**src/rtl/mips_multicycle_core.sv**
```systemverilog
// mips_multicycle_core
//   Multi-cycle MIPS integer core. One instruction at a time walks through
//   FETCH / DECODE / EXECUTE / WRITEBACK. Supports ADD, SUB, AND, OR, SLT, JR,
//   ADDI, BEQ, BNE, J and the all-zero NOP. Anything else raises a one-cycle
//   illegal pulse and is skipped.
//
//   DATA_W must be at least 18: branch offsets are a 16-bit immediate shifted
//   left by two.
//
// Ports
//   clk           clock, rising edge
//   reset         asynchronous, active-high
//   imem_req      fetch request, high only in FETCH
//   imem_addr     fetch address, always equal to pc
//   imem_ack      fetch complete, sampled only in FETCH
//   imem_rdata    instruction word, valid with imem_ack
//   pc            current program counter
//   result        last value committed to the register file
//   result_valid  one-cycle pulse when a register write commits
//   illegal       one-cycle pulse after an unsupported instruction executes
//
// state     | meaning
// ----------+------------------------------------------------------------
// FETCH     | imem_req high, wait for imem_ack, capture IR
// DECODE    | read rs/rt into the A/B operand registers
// EXECUTE   | ALU / branch resolve, PC update, illegal detection
// WRITEBACK | commit ALU result to rd/rt (discarded for r0)

module mips_multicycle_core #(
  parameter int                DATA_W     = 32,
  parameter int                REG_ADDR_W = 5,
  parameter logic [DATA_W-1:0] PC_RESET   = '0
) (
  input  logic              clk,
  input  logic              reset,
  output logic              imem_req,
  output logic [DATA_W-1:0] imem_addr,
  input  logic              imem_ack,
  input  logic [31:0]       imem_rdata,
  output logic [DATA_W-1:0] pc,
  output logic [DATA_W-1:0] result,
  output logic              result_valid,
  output logic              illegal
);

  localparam int NUM_REGS = 1 << REG_ADDR_W;

  localparam logic [DATA_W-1:0] PC_STEP = DATA_W'(4);

  localparam logic [5:0] OP_RTYPE = 6'h00;
  localparam logic [5:0] OP_J     = 6'h02;
  localparam logic [5:0] OP_BEQ   = 6'h04;
  localparam logic [5:0] OP_BNE   = 6'h05;
  localparam logic [5:0] OP_ADDI  = 6'h08;

  localparam logic [5:0] F_JR  = 6'h08;
  localparam logic [5:0] F_ADD = 6'h20;
  localparam logic [5:0] F_SUB = 6'h22;
  localparam logic [5:0] F_AND = 6'h24;
  localparam logic [5:0] F_OR  = 6'h25;
  localparam logic [5:0] F_SLT = 6'h2A;

  typedef enum logic [1:0] {
    S_FETCH,
    S_DECODE,
    S_EXECUTE,
    S_WRITEBACK
  } state_t;

  state_t state, state_nxt;

  logic [31:0]           ir;
  logic [DATA_W-1:0]     a_q, b_q;
  logic [DATA_W-1:0]     alu_q;
  logic [REG_ADDR_W-1:0] wr_dst_q;
  logic [DATA_W-1:0]     regs [NUM_REGS];

  // Instruction fields
  logic [5:0]            opcode, funct;
  logic [REG_ADDR_W-1:0] rs, rt, rd;
  logic [15:0]           imm;
  logic [25:0]           target;

  assign opcode = ir[31:26];
  assign funct  = ir[5:0];
  assign rs     = ir[21 +: REG_ADDR_W];
  assign rt     = ir[16 +: REG_ADDR_W];
  assign rd     = ir[11 +: REG_ADDR_W];
  assign imm    = ir[15:0];
  assign target = ir[25:0];

  // Address arithmetic
  logic [DATA_W-1:0] pc_plus4, imm_sext, br_target, pc_jump;
  logic [27:0]       jump_low;

  assign pc_plus4  = pc + PC_STEP;
  assign imm_sext  = {{(DATA_W-16){imm[15]}}, imm};
  assign br_target = pc_plus4 + {imm_sext[DATA_W-3:0], 2'b00};
  assign jump_low  = {target, 2'b00};

  // J keeps the upper bits of PC+4 above bit 27; on narrow builds the
  // 28-bit region target is simply truncated to the PC width.
  generate
    if (DATA_W > 28) begin : g_jump_wide
      assign pc_jump = {pc_plus4[DATA_W-1:28], jump_low};
    end else if (DATA_W == 28) begin : g_jump_exact
      assign pc_jump = jump_low;
    end else begin : g_jump_narrow
      assign pc_jump = jump_low[DATA_W-1:0];
    end
  endgenerate

  // Execute-stage decode
  logic [DATA_W-1:0]     alu_res;
  logic [DATA_W-1:0]     pc_nxt;
  logic [REG_ADDR_W-1:0] wr_dst;
  logic                  wr_en;
  logic                  is_illegal;
  logic                  slt_bit;

  assign slt_bit = ($signed(a_q) < $signed(b_q));

  always_comb begin
    alu_res    = '0;
    pc_nxt     = pc_plus4;
    wr_dst     = rt;
    wr_en      = 1'b0;
    is_illegal = 1'b0;
    case (opcode)
      OP_RTYPE: begin
        wr_dst = rd;
        // opcode 0 with funct 0 is only a NOP when the whole word is zero
        if (ir != 32'h0) begin
          case (funct)
            F_ADD: begin alu_res = a_q + b_q; wr_en = 1'b1; end
            F_SUB: begin alu_res = a_q - b_q; wr_en = 1'b1; end
            F_AND: begin alu_res = a_q & b_q; wr_en = 1'b1; end
            F_OR:  begin alu_res = a_q | b_q; wr_en = 1'b1; end
            F_SLT: begin
              alu_res = {{(DATA_W-1){1'b0}}, slt_bit};
              wr_en   = 1'b1;
            end
            F_JR:    pc_nxt = a_q;
            default: is_illegal = 1'b1;
          endcase
        end
      end
      OP_ADDI: begin alu_res = a_q + imm_sext; wr_en = 1'b1; end
      OP_BEQ:  if (a_q == b_q) pc_nxt = br_target;
      OP_BNE:  if (a_q != b_q) pc_nxt = br_target;
      OP_J:    pc_nxt = pc_jump;
      default: is_illegal = 1'b1;
    endcase
  end

  // FSM
  always_ff @(posedge clk or posedge reset) begin
    if (reset) state <= S_FETCH;
    else       state <= state_nxt;
  end

  always_comb begin
    state_nxt = state;
    case (state)
      S_FETCH:     if (imem_ack) state_nxt = S_DECODE;
      S_DECODE:    state_nxt = S_EXECUTE;
      S_EXECUTE:   state_nxt = wr_en ? S_WRITEBACK : S_FETCH;
      S_WRITEBACK: state_nxt = S_FETCH;
      default:     state_nxt = S_FETCH;
    endcase
  end

  // Datapath
  always_ff @(posedge clk or posedge reset) begin
    if (reset) begin
      ir           <= '0;
      a_q          <= '0;
      b_q          <= '0;
      alu_q        <= '0;
      wr_dst_q     <= '0;
      pc           <= PC_RESET;
      result       <= '0;
      result_valid <= 1'b0;
      illegal      <= 1'b0;
      for (int i = 0; i < NUM_REGS; i++) regs[i] <= '0;
    end else begin
      result_valid <= 1'b0;
      illegal      <= 1'b0;
      case (state)
        S_FETCH: if (imem_ack) ir <= imem_rdata;
        S_DECODE: begin
          // r0 is never written, so reading it always yields zero
          a_q <= regs[rs];
          b_q <= regs[rt];
        end
        S_EXECUTE: begin
          pc       <= pc_nxt;
          alu_q    <= alu_res;
          wr_dst_q <= wr_dst;
          illegal  <= is_illegal;
        end
        S_WRITEBACK: begin
          if (wr_dst_q != '0) begin
            regs[wr_dst_q] <= alu_q;
            result         <= alu_q;
            result_valid   <= 1'b1;
          end
        end
        default: ;
      endcase
    end
  end

  assign imem_req  = (state == S_FETCH);
  assign imem_addr = pc;

endmodule

```
**config.mk**
```make
export PLATFORM = asap7
export DESIGN_NAME = mips_multicycle_core
export DESIGN_NICKNAME = d
export VERILOG_FILES = /design/src/rtl/mips_multicycle_core.sv
export SDC_FILE = /design/constraint.sdc
export NUM_CORES = 2
export LEC_CHECK = 0
export ABC_AREA = 1
export BUFFER_PORTS_ARGS = -buffer_cell BUFx3_ASAP7_75t_R
export CORE_MARGIN = 1
export CORE_UTILIZATION = 64
export CORNER = BC
export CTS_BUF_LIST = BUFx4_ASAP7_75t_R
export DETAILED_ROUTE_END_ITERATION = 12
export GPL_TIMING_DRIVEN = 0
export MAX_ROUTING_LAYER = M5
export PLACE_DENSITY = 0.92
export SLEW_MARGIN = 10
export SYNTH_ARGS = -nofsm -noshare
export SYNTH_HDL_FRONTEND = slang
export SYNTH_SLANG_ARGS = --single-unit
export TNS_END_PERCENT = 50
```
**constraint.sdc**
```tcl
# times in ps, capacitances in fF
create_clock -name clk -period 2710 [get_ports clk]
set_clock_uncertainty 20 [all_clocks]
set_input_delay 0 -clock clk [delete_from_list [all_inputs] [get_ports clk]]
set_output_delay 0 -clock clk [all_outputs]
set_load 5 [all_outputs]
```
**Word level (Yosys, flattened, before mapping)**

Index checks and enable logic that the tools add are counted.

- Bits in registers: 1,225
- Word-level logic and storage cells: 113

- Add/subtract/negate cells: 5
- Magnitude comparators: 5
- Equality and inequality tests: 16
- Mux-type cells: 30
- Bitwise operators: 5
- Reduce and logical (&&, ||, !) cells: 10

Operators by type and width:

| cell | count |
|---|---|
| 1024-bit bitwise mux | 1 |
| 32-bit binary-select mux with 5-bit select | 2 |
| 32-bit 2-to-1 mux | 10 |
| 32-bit demux with 5-bit select | 1 |
| 32-bit case mux with 5 select lines | 1 |
| 32-bit case mux with 4 select lines | 1 |
| 32-bit adder | 3 |
| 32-bit case mux with 2 select lines | 1 |
| 32-bit by 3-bit adder with 32-bit output, second input constant | 1 |
| 32-bit bitwise AND | 1 |
| 32-bit == test | 1 |
| 32-bit less-than comparator | 1 |
| 32-bit != test | 1 |
| 32-bit bitwise OR | 1 |
| 32-bit nonzero test | 1 |
| 32-bit subtractor | 1 |
| 6-bit == test, second input constant | 5 |
| 6-bit >= comparator, second input constant | 3 |
| 5-bit NOT with 6-bit output | 3 |
| 6-bit by 3-bit == test with 1-bit output, second input constant | 2 |
| 6-bit by 4-bit == test with 1-bit output, second input constant | 2 |
| 2-bit case mux with 4 select lines | 1 |
| 1-bit 2-to-1 mux | 7 |
| 6-bit by 2-bit == test with 1-bit output, second input constant | 1 |
| other kinds (15) | 19 |

**Logic depth before layout (Yosys ltp)**

- Word-level depth: 7
- Depth in mapped cells: 21
- Mapped depth without buffers: 20

**Worst setup path before layout**

OpenSTA, ideal clock, no wires.

- Path type: register -> register
- From: register pc[5], in the netlist imem_addr[5]
- To: register pc[30], in the netlist imem_addr[30]
- Setup time: 15.0 ps
- Arrival time: 314.7 ps
- Data required time: 2,675.0 ps
- Setup slack: 2,360.3 ps
- Stages on the path, launching flop included: 18
- Path buffers: 0
- Clock period less this slack: 349.7 ps
- Path through: DFFASRHQNx1 NOR2x1 NAND2x2 NOR2x2 NAND2x2 XOR2x2 XOR2x1 INVx2 NOR2x2 NAND2x1 INVx1 AOI21x1 NAND2x1 AOI21x1 INVx1 NAND2x1 AOI21x1 OAI21x1

- Longest elaborated chain between the ends: 4

RTL lines:

| item | line | text |
|---|---|---|
| start: declaration | 40 | `output logic [DATA_W-1:0] pc,` |
| start signal: assignment | 197 | `pc <= pc_nxt;` |
| 32-bit by 3-bit adder with 32-bit output (*) | 96 | `assign pc_plus4 = pc + PC_STEP;` |
| 32-bit adder / 32-bit 2-to-1 mux (equally long branches) | 98, 134 |  |
| 32-bit 2-to-1 mux, on equally long branches | 150, 133, 149 |  |
| 32-bit case mux with 4 select lines (*) | 129 | `case (opcode)` |

Every way passes the cells marked *; elsewhere a longest branch is shown, timed or not.
A chain may end at the register's enable or synchronous reset.

**Worst setup path in the final report**

- From: register a_q[1]
- To: register pc[9], in the netlist imem_addr[9]

- Longest elaborated chain between the ends: 3

RTL lines:

| item | line | text |
|---|---|---|
| start: declaration | 73 | `logic [DATA_W-1:0] a_q, b_q;` |
| start signal: assignment | 193 | `a_q <= regs[rs];` |
| 32-bit != test / 32-bit == test (equally long branches) | 150, 149 |  |
| 32-bit 2-to-1 mux, on equally long branches | 150, 149 |  |
| 32-bit case mux with 4 select lines (*) | 129 |  |

Marked as above.

==> metrics.txt <==
fin crit share 16.9%; PnR Total Power ~0.0038 W; DRT iter0 DRCs approximately 7000; residual DRC count 7; Tightest Hold Check Type in -> reg; leakage power about 670 nW; WL per Instance between 4 and 5 um; reg-to-reg slack, setup between 2000 and 2500 ps; CP Class reg -> reg; FF+latch count, synth roughly 1200; H-tree levels 4; port bufs between 100 and 150; Die ar. between 2000 and 2500 um2; worst r2r dst imem_addr[9]$_DFFE_PP0P_; Synth-to-Final Area Change 12.5%; Post-synth ARST share 100%; Req. time, crit path around 2800 ps; first-pass GRT wire length 69400 um; post-synthesis sequential area ratio 38.5%; Placed Cells ~11000; M4 wire length between 15000 and 20000 um; cell area after synthesis between 1000 and 1500 um2; vias in the first global route between 90000 and 100k; routed vias 119000; DP HPWL between 30000 and 40000 um; Final nets around 11000; failing checks DRC; DP Worst Slack between 2000 and 2500 ps; Die Span Y 44.9 um; clock tree buffer depth 3; f_max ~2.2 GHz; Post-CTS Repair Setup Buffers 0; Max IR drop VDD between 2000 and 2500 uV; startpoint types flip-flop; outcome finished with violations; Detailed Routing Iterations Pass 1 13; max-slew violations 0; hold endpoint ir[30]$_DFFE_PP0P_; final worst slack 2252 ps; Slew headroom a little under two fifths; die width 44.9 um; largest net degree at the start of global routing 57; Worst EP arrival about 530 ps; Mapped Cells roughly 9100; max cap viols 0; Initial Util 64.3%; ys flop type DFFASRHQNx1; Routability Congestion slightly below 1; final wirelength about 53000 um; Min Hold Slack 4.46 ps; clk sinks between 1000 and 1500; Worst Min Path Start imem_rdata[30]; clk root buf BUFx4; Global Route Usage Sum 39.1%; TritonCTS clock tree done; Finish-stage setup viols 0; Final ANT Viol Nets 0; Reg clk slew, reported paths 18 ps; Worst Setup End Kind flip-flop; RSZ-0062 raised after global routing false; minimum clock period approximately 460 ps; WL M3 between 20000 and 25000 um; setup TNS 0 ps; CP max FO 10; core area between 1500 and 2000 um2; Post-Layout Cell Count 11600; Cell Pwr Density between 2000 and 3000 nW/um2; number of core rows around 160; vias per cell 10.2; Hold Vio Cnt, Final 0; DRT M2 WL roughly 10000 um; worst flop-to-flop path startpoint a_q[1]$_DFFE_PP0P_; GRT overflow 0; Ports 134; share of cells above drive strength 1 25.6%; Worst-Skew Late Latency approximately 110 ps; hold path cells 12; yosys warns 1; Synth Area per Inst about 0.13 um2; CTS buffer count 200; Reg2Reg Depth 14; unique cell type count in the Yosys netlist 43; Worst Tran Pin Value a little under 200 ps; Diodes inserted 0
per-layer routing:
metal / track usage [%] / share of wire (%)
M7: - / 0
M6: - / 0
M5: 18.7 / 13
M4: 25.9 / 29
M3: 52.8 / 40
M2: 53.8 / 19
worst max path at each step:
stage                       start                        to  slack, ps  depth (start not counted)
4_1_cts        a_q[2]$_DFFE_PP0P_  imem_addr[8]$_DFFE_PP0P_       2283                         14
5_1_grt        a_q[2]$_DFFE_PP0P_  imem_addr[8]$_DFFE_PP0P_       2260                         14
2_1_floorplan               reset        a_q[0]$_DFFE_PP0P_        378                          1
6_report       a_q[1]$_DFFE_PP0P_  imem_addr[9]$_DFFE_PP0P_       2252                         14
3_3_place_gp                reset     regs[898]$_DFFE_PP0P_       -467                          2
3_5_place_dp   a_q[2]$_DFFE_PP0P_  imem_addr[8]$_DFFE_PP0P_       2294                         14
layout make-up:
| class | instances | area [um2] |
|---|---|---|
| plain buffers | 812 | 59.6 |
| clock buffers | 310 | 31.6 |
| clock inverters | 55 | 3.63 |
| fillers | 7934 | 504 |
| inverters | 919 | 40.4 |
| multi-input cells | 6195 | 623 |
| flip-flops and latches | 1193 | 452 |
| well taps | 396 | 11.5 |
| tie cells | 1193 | 52.2 |
| repair buffers | 553 | 48.4 |
registers in the layout, indices dropped and copies added (netlist names):
| name | count |
|---|---|
| illegal | 1 |
| wr_dst_q | 5 |
| state | 2 |
| ir | 32 |
| imem_addr | 32 |
| a_q | 32 |
| alu_q | 32 |
| result | 32 |
| result_valid | 1 |
| regs | 992 |
| b_q | 32 |
cell usage after synthesis, drive strengths merged, types with 12 or more instances:
library cell | number | area, um2
AO21 | 1833 | 160
NOR2 | 1373 | 121
DFFASRHQN | 1193 | 452
INV | 919 | 40.4
BUF | 812 | 59.6
NAND2 | 658 | 58.4
OA21 | 502 | 51.2
AO221 | 364 | 53.1
OAI21 | 239 | 27.9
OA211 | 219 | 25.5
AOI21 | 210 | 24.5
AND2 | 173 | 15.1
XOR2 | 116 | 18.7
AND3 | 77 | 6.74
AO32 | 69 | 8.05
OAI22 | 62 | 9.04
AOI22 | 61 | 8.89
AOI221 | 38 | 7.76
XNOR2 | 33 | 5.31
AO22 | 30 | 3.94
OA22 | 22 | 3.21
OR2 | 22 | 1.92
MAJ | 18 | 2.36
NAND3 | 17 | 2.86
OR3 | 17 | 1.49
NOR3 | 13 | 2.08
AND4 | 12 | 1.22
placed cells by master, fill, tap and decap left out, drive strengths merged, types with 30 or more instances in the layout:
cell	instances
AO21	1833
AO32	69
DFFASRHQN	1193
AND3	77
NOR2	1373
OAI22	62
BUF	1675
AOI21	210
XNOR2	33
INV	973
OAI21	239
OA211	219
AO221	364
XOR2	116
AOI22	61
AND2	173
TIEHI	1193
AO22	30
OA21	502
NAND2	658
AOI221	38
kinds of logic (layout without fill, tap and decap cells):
group | Yosys count | after routing | synth area share [%]
AOI/OAI and AO/OA | 3653 | 3653 | 32.7
and+or+nand+nor | 2372 | 2372 | 18.0
buffers and inverters | 1731 | 2649 | 8.50
DFF | 1193 | 1193 | 38.5
xor gates and xnor gates | 149 | 149 | 2.04
adders and majority gates | 21 | 21 | 0.253
other | 1 | 1193 | 0.00372
stage by stage:
step | utilization (%) | area (um2)
global placement | 68.5 | 1250
floorplan | - | 1230
detailed placement | 68.9 | 1260
global route | 72.4 | 1320
finish | 72.4 | 1320
CTS | 72.4 | 1320
worst max-delay path: stages (launching register included):
cell	delay [ps]
DFFASRHQNx1	78
INVx1	58
NAND2x1	17
NAND2x1	18
AND4x1	27
AND4x1	29
NAND2x1	18
INVx1	13
NAND2x1	8
AND3x1	15
BUFx3	21
NAND2x1	42
INVx1	19
OA21x2	22
AOI22x1	12
power breakdown:
part           total, W  internal [W]  leakage (nW)  switching, W
sequential     0.000788      0.000633           122      0.000155
combinational   0.00249      0.000959           521       0.00153
clock          0.000545      0.000276          25.6      0.000269
total           0.00382       0.00187           669       0.00196
repair_timing:
item,in CTS,in global routing
endpoints found under the setup margin,0,0
hold buffers,395,0
gates resized for setup,0,0
endpoints found under the hold margin,747,0
No activity file was read; power rests on OpenSTA's default activity.
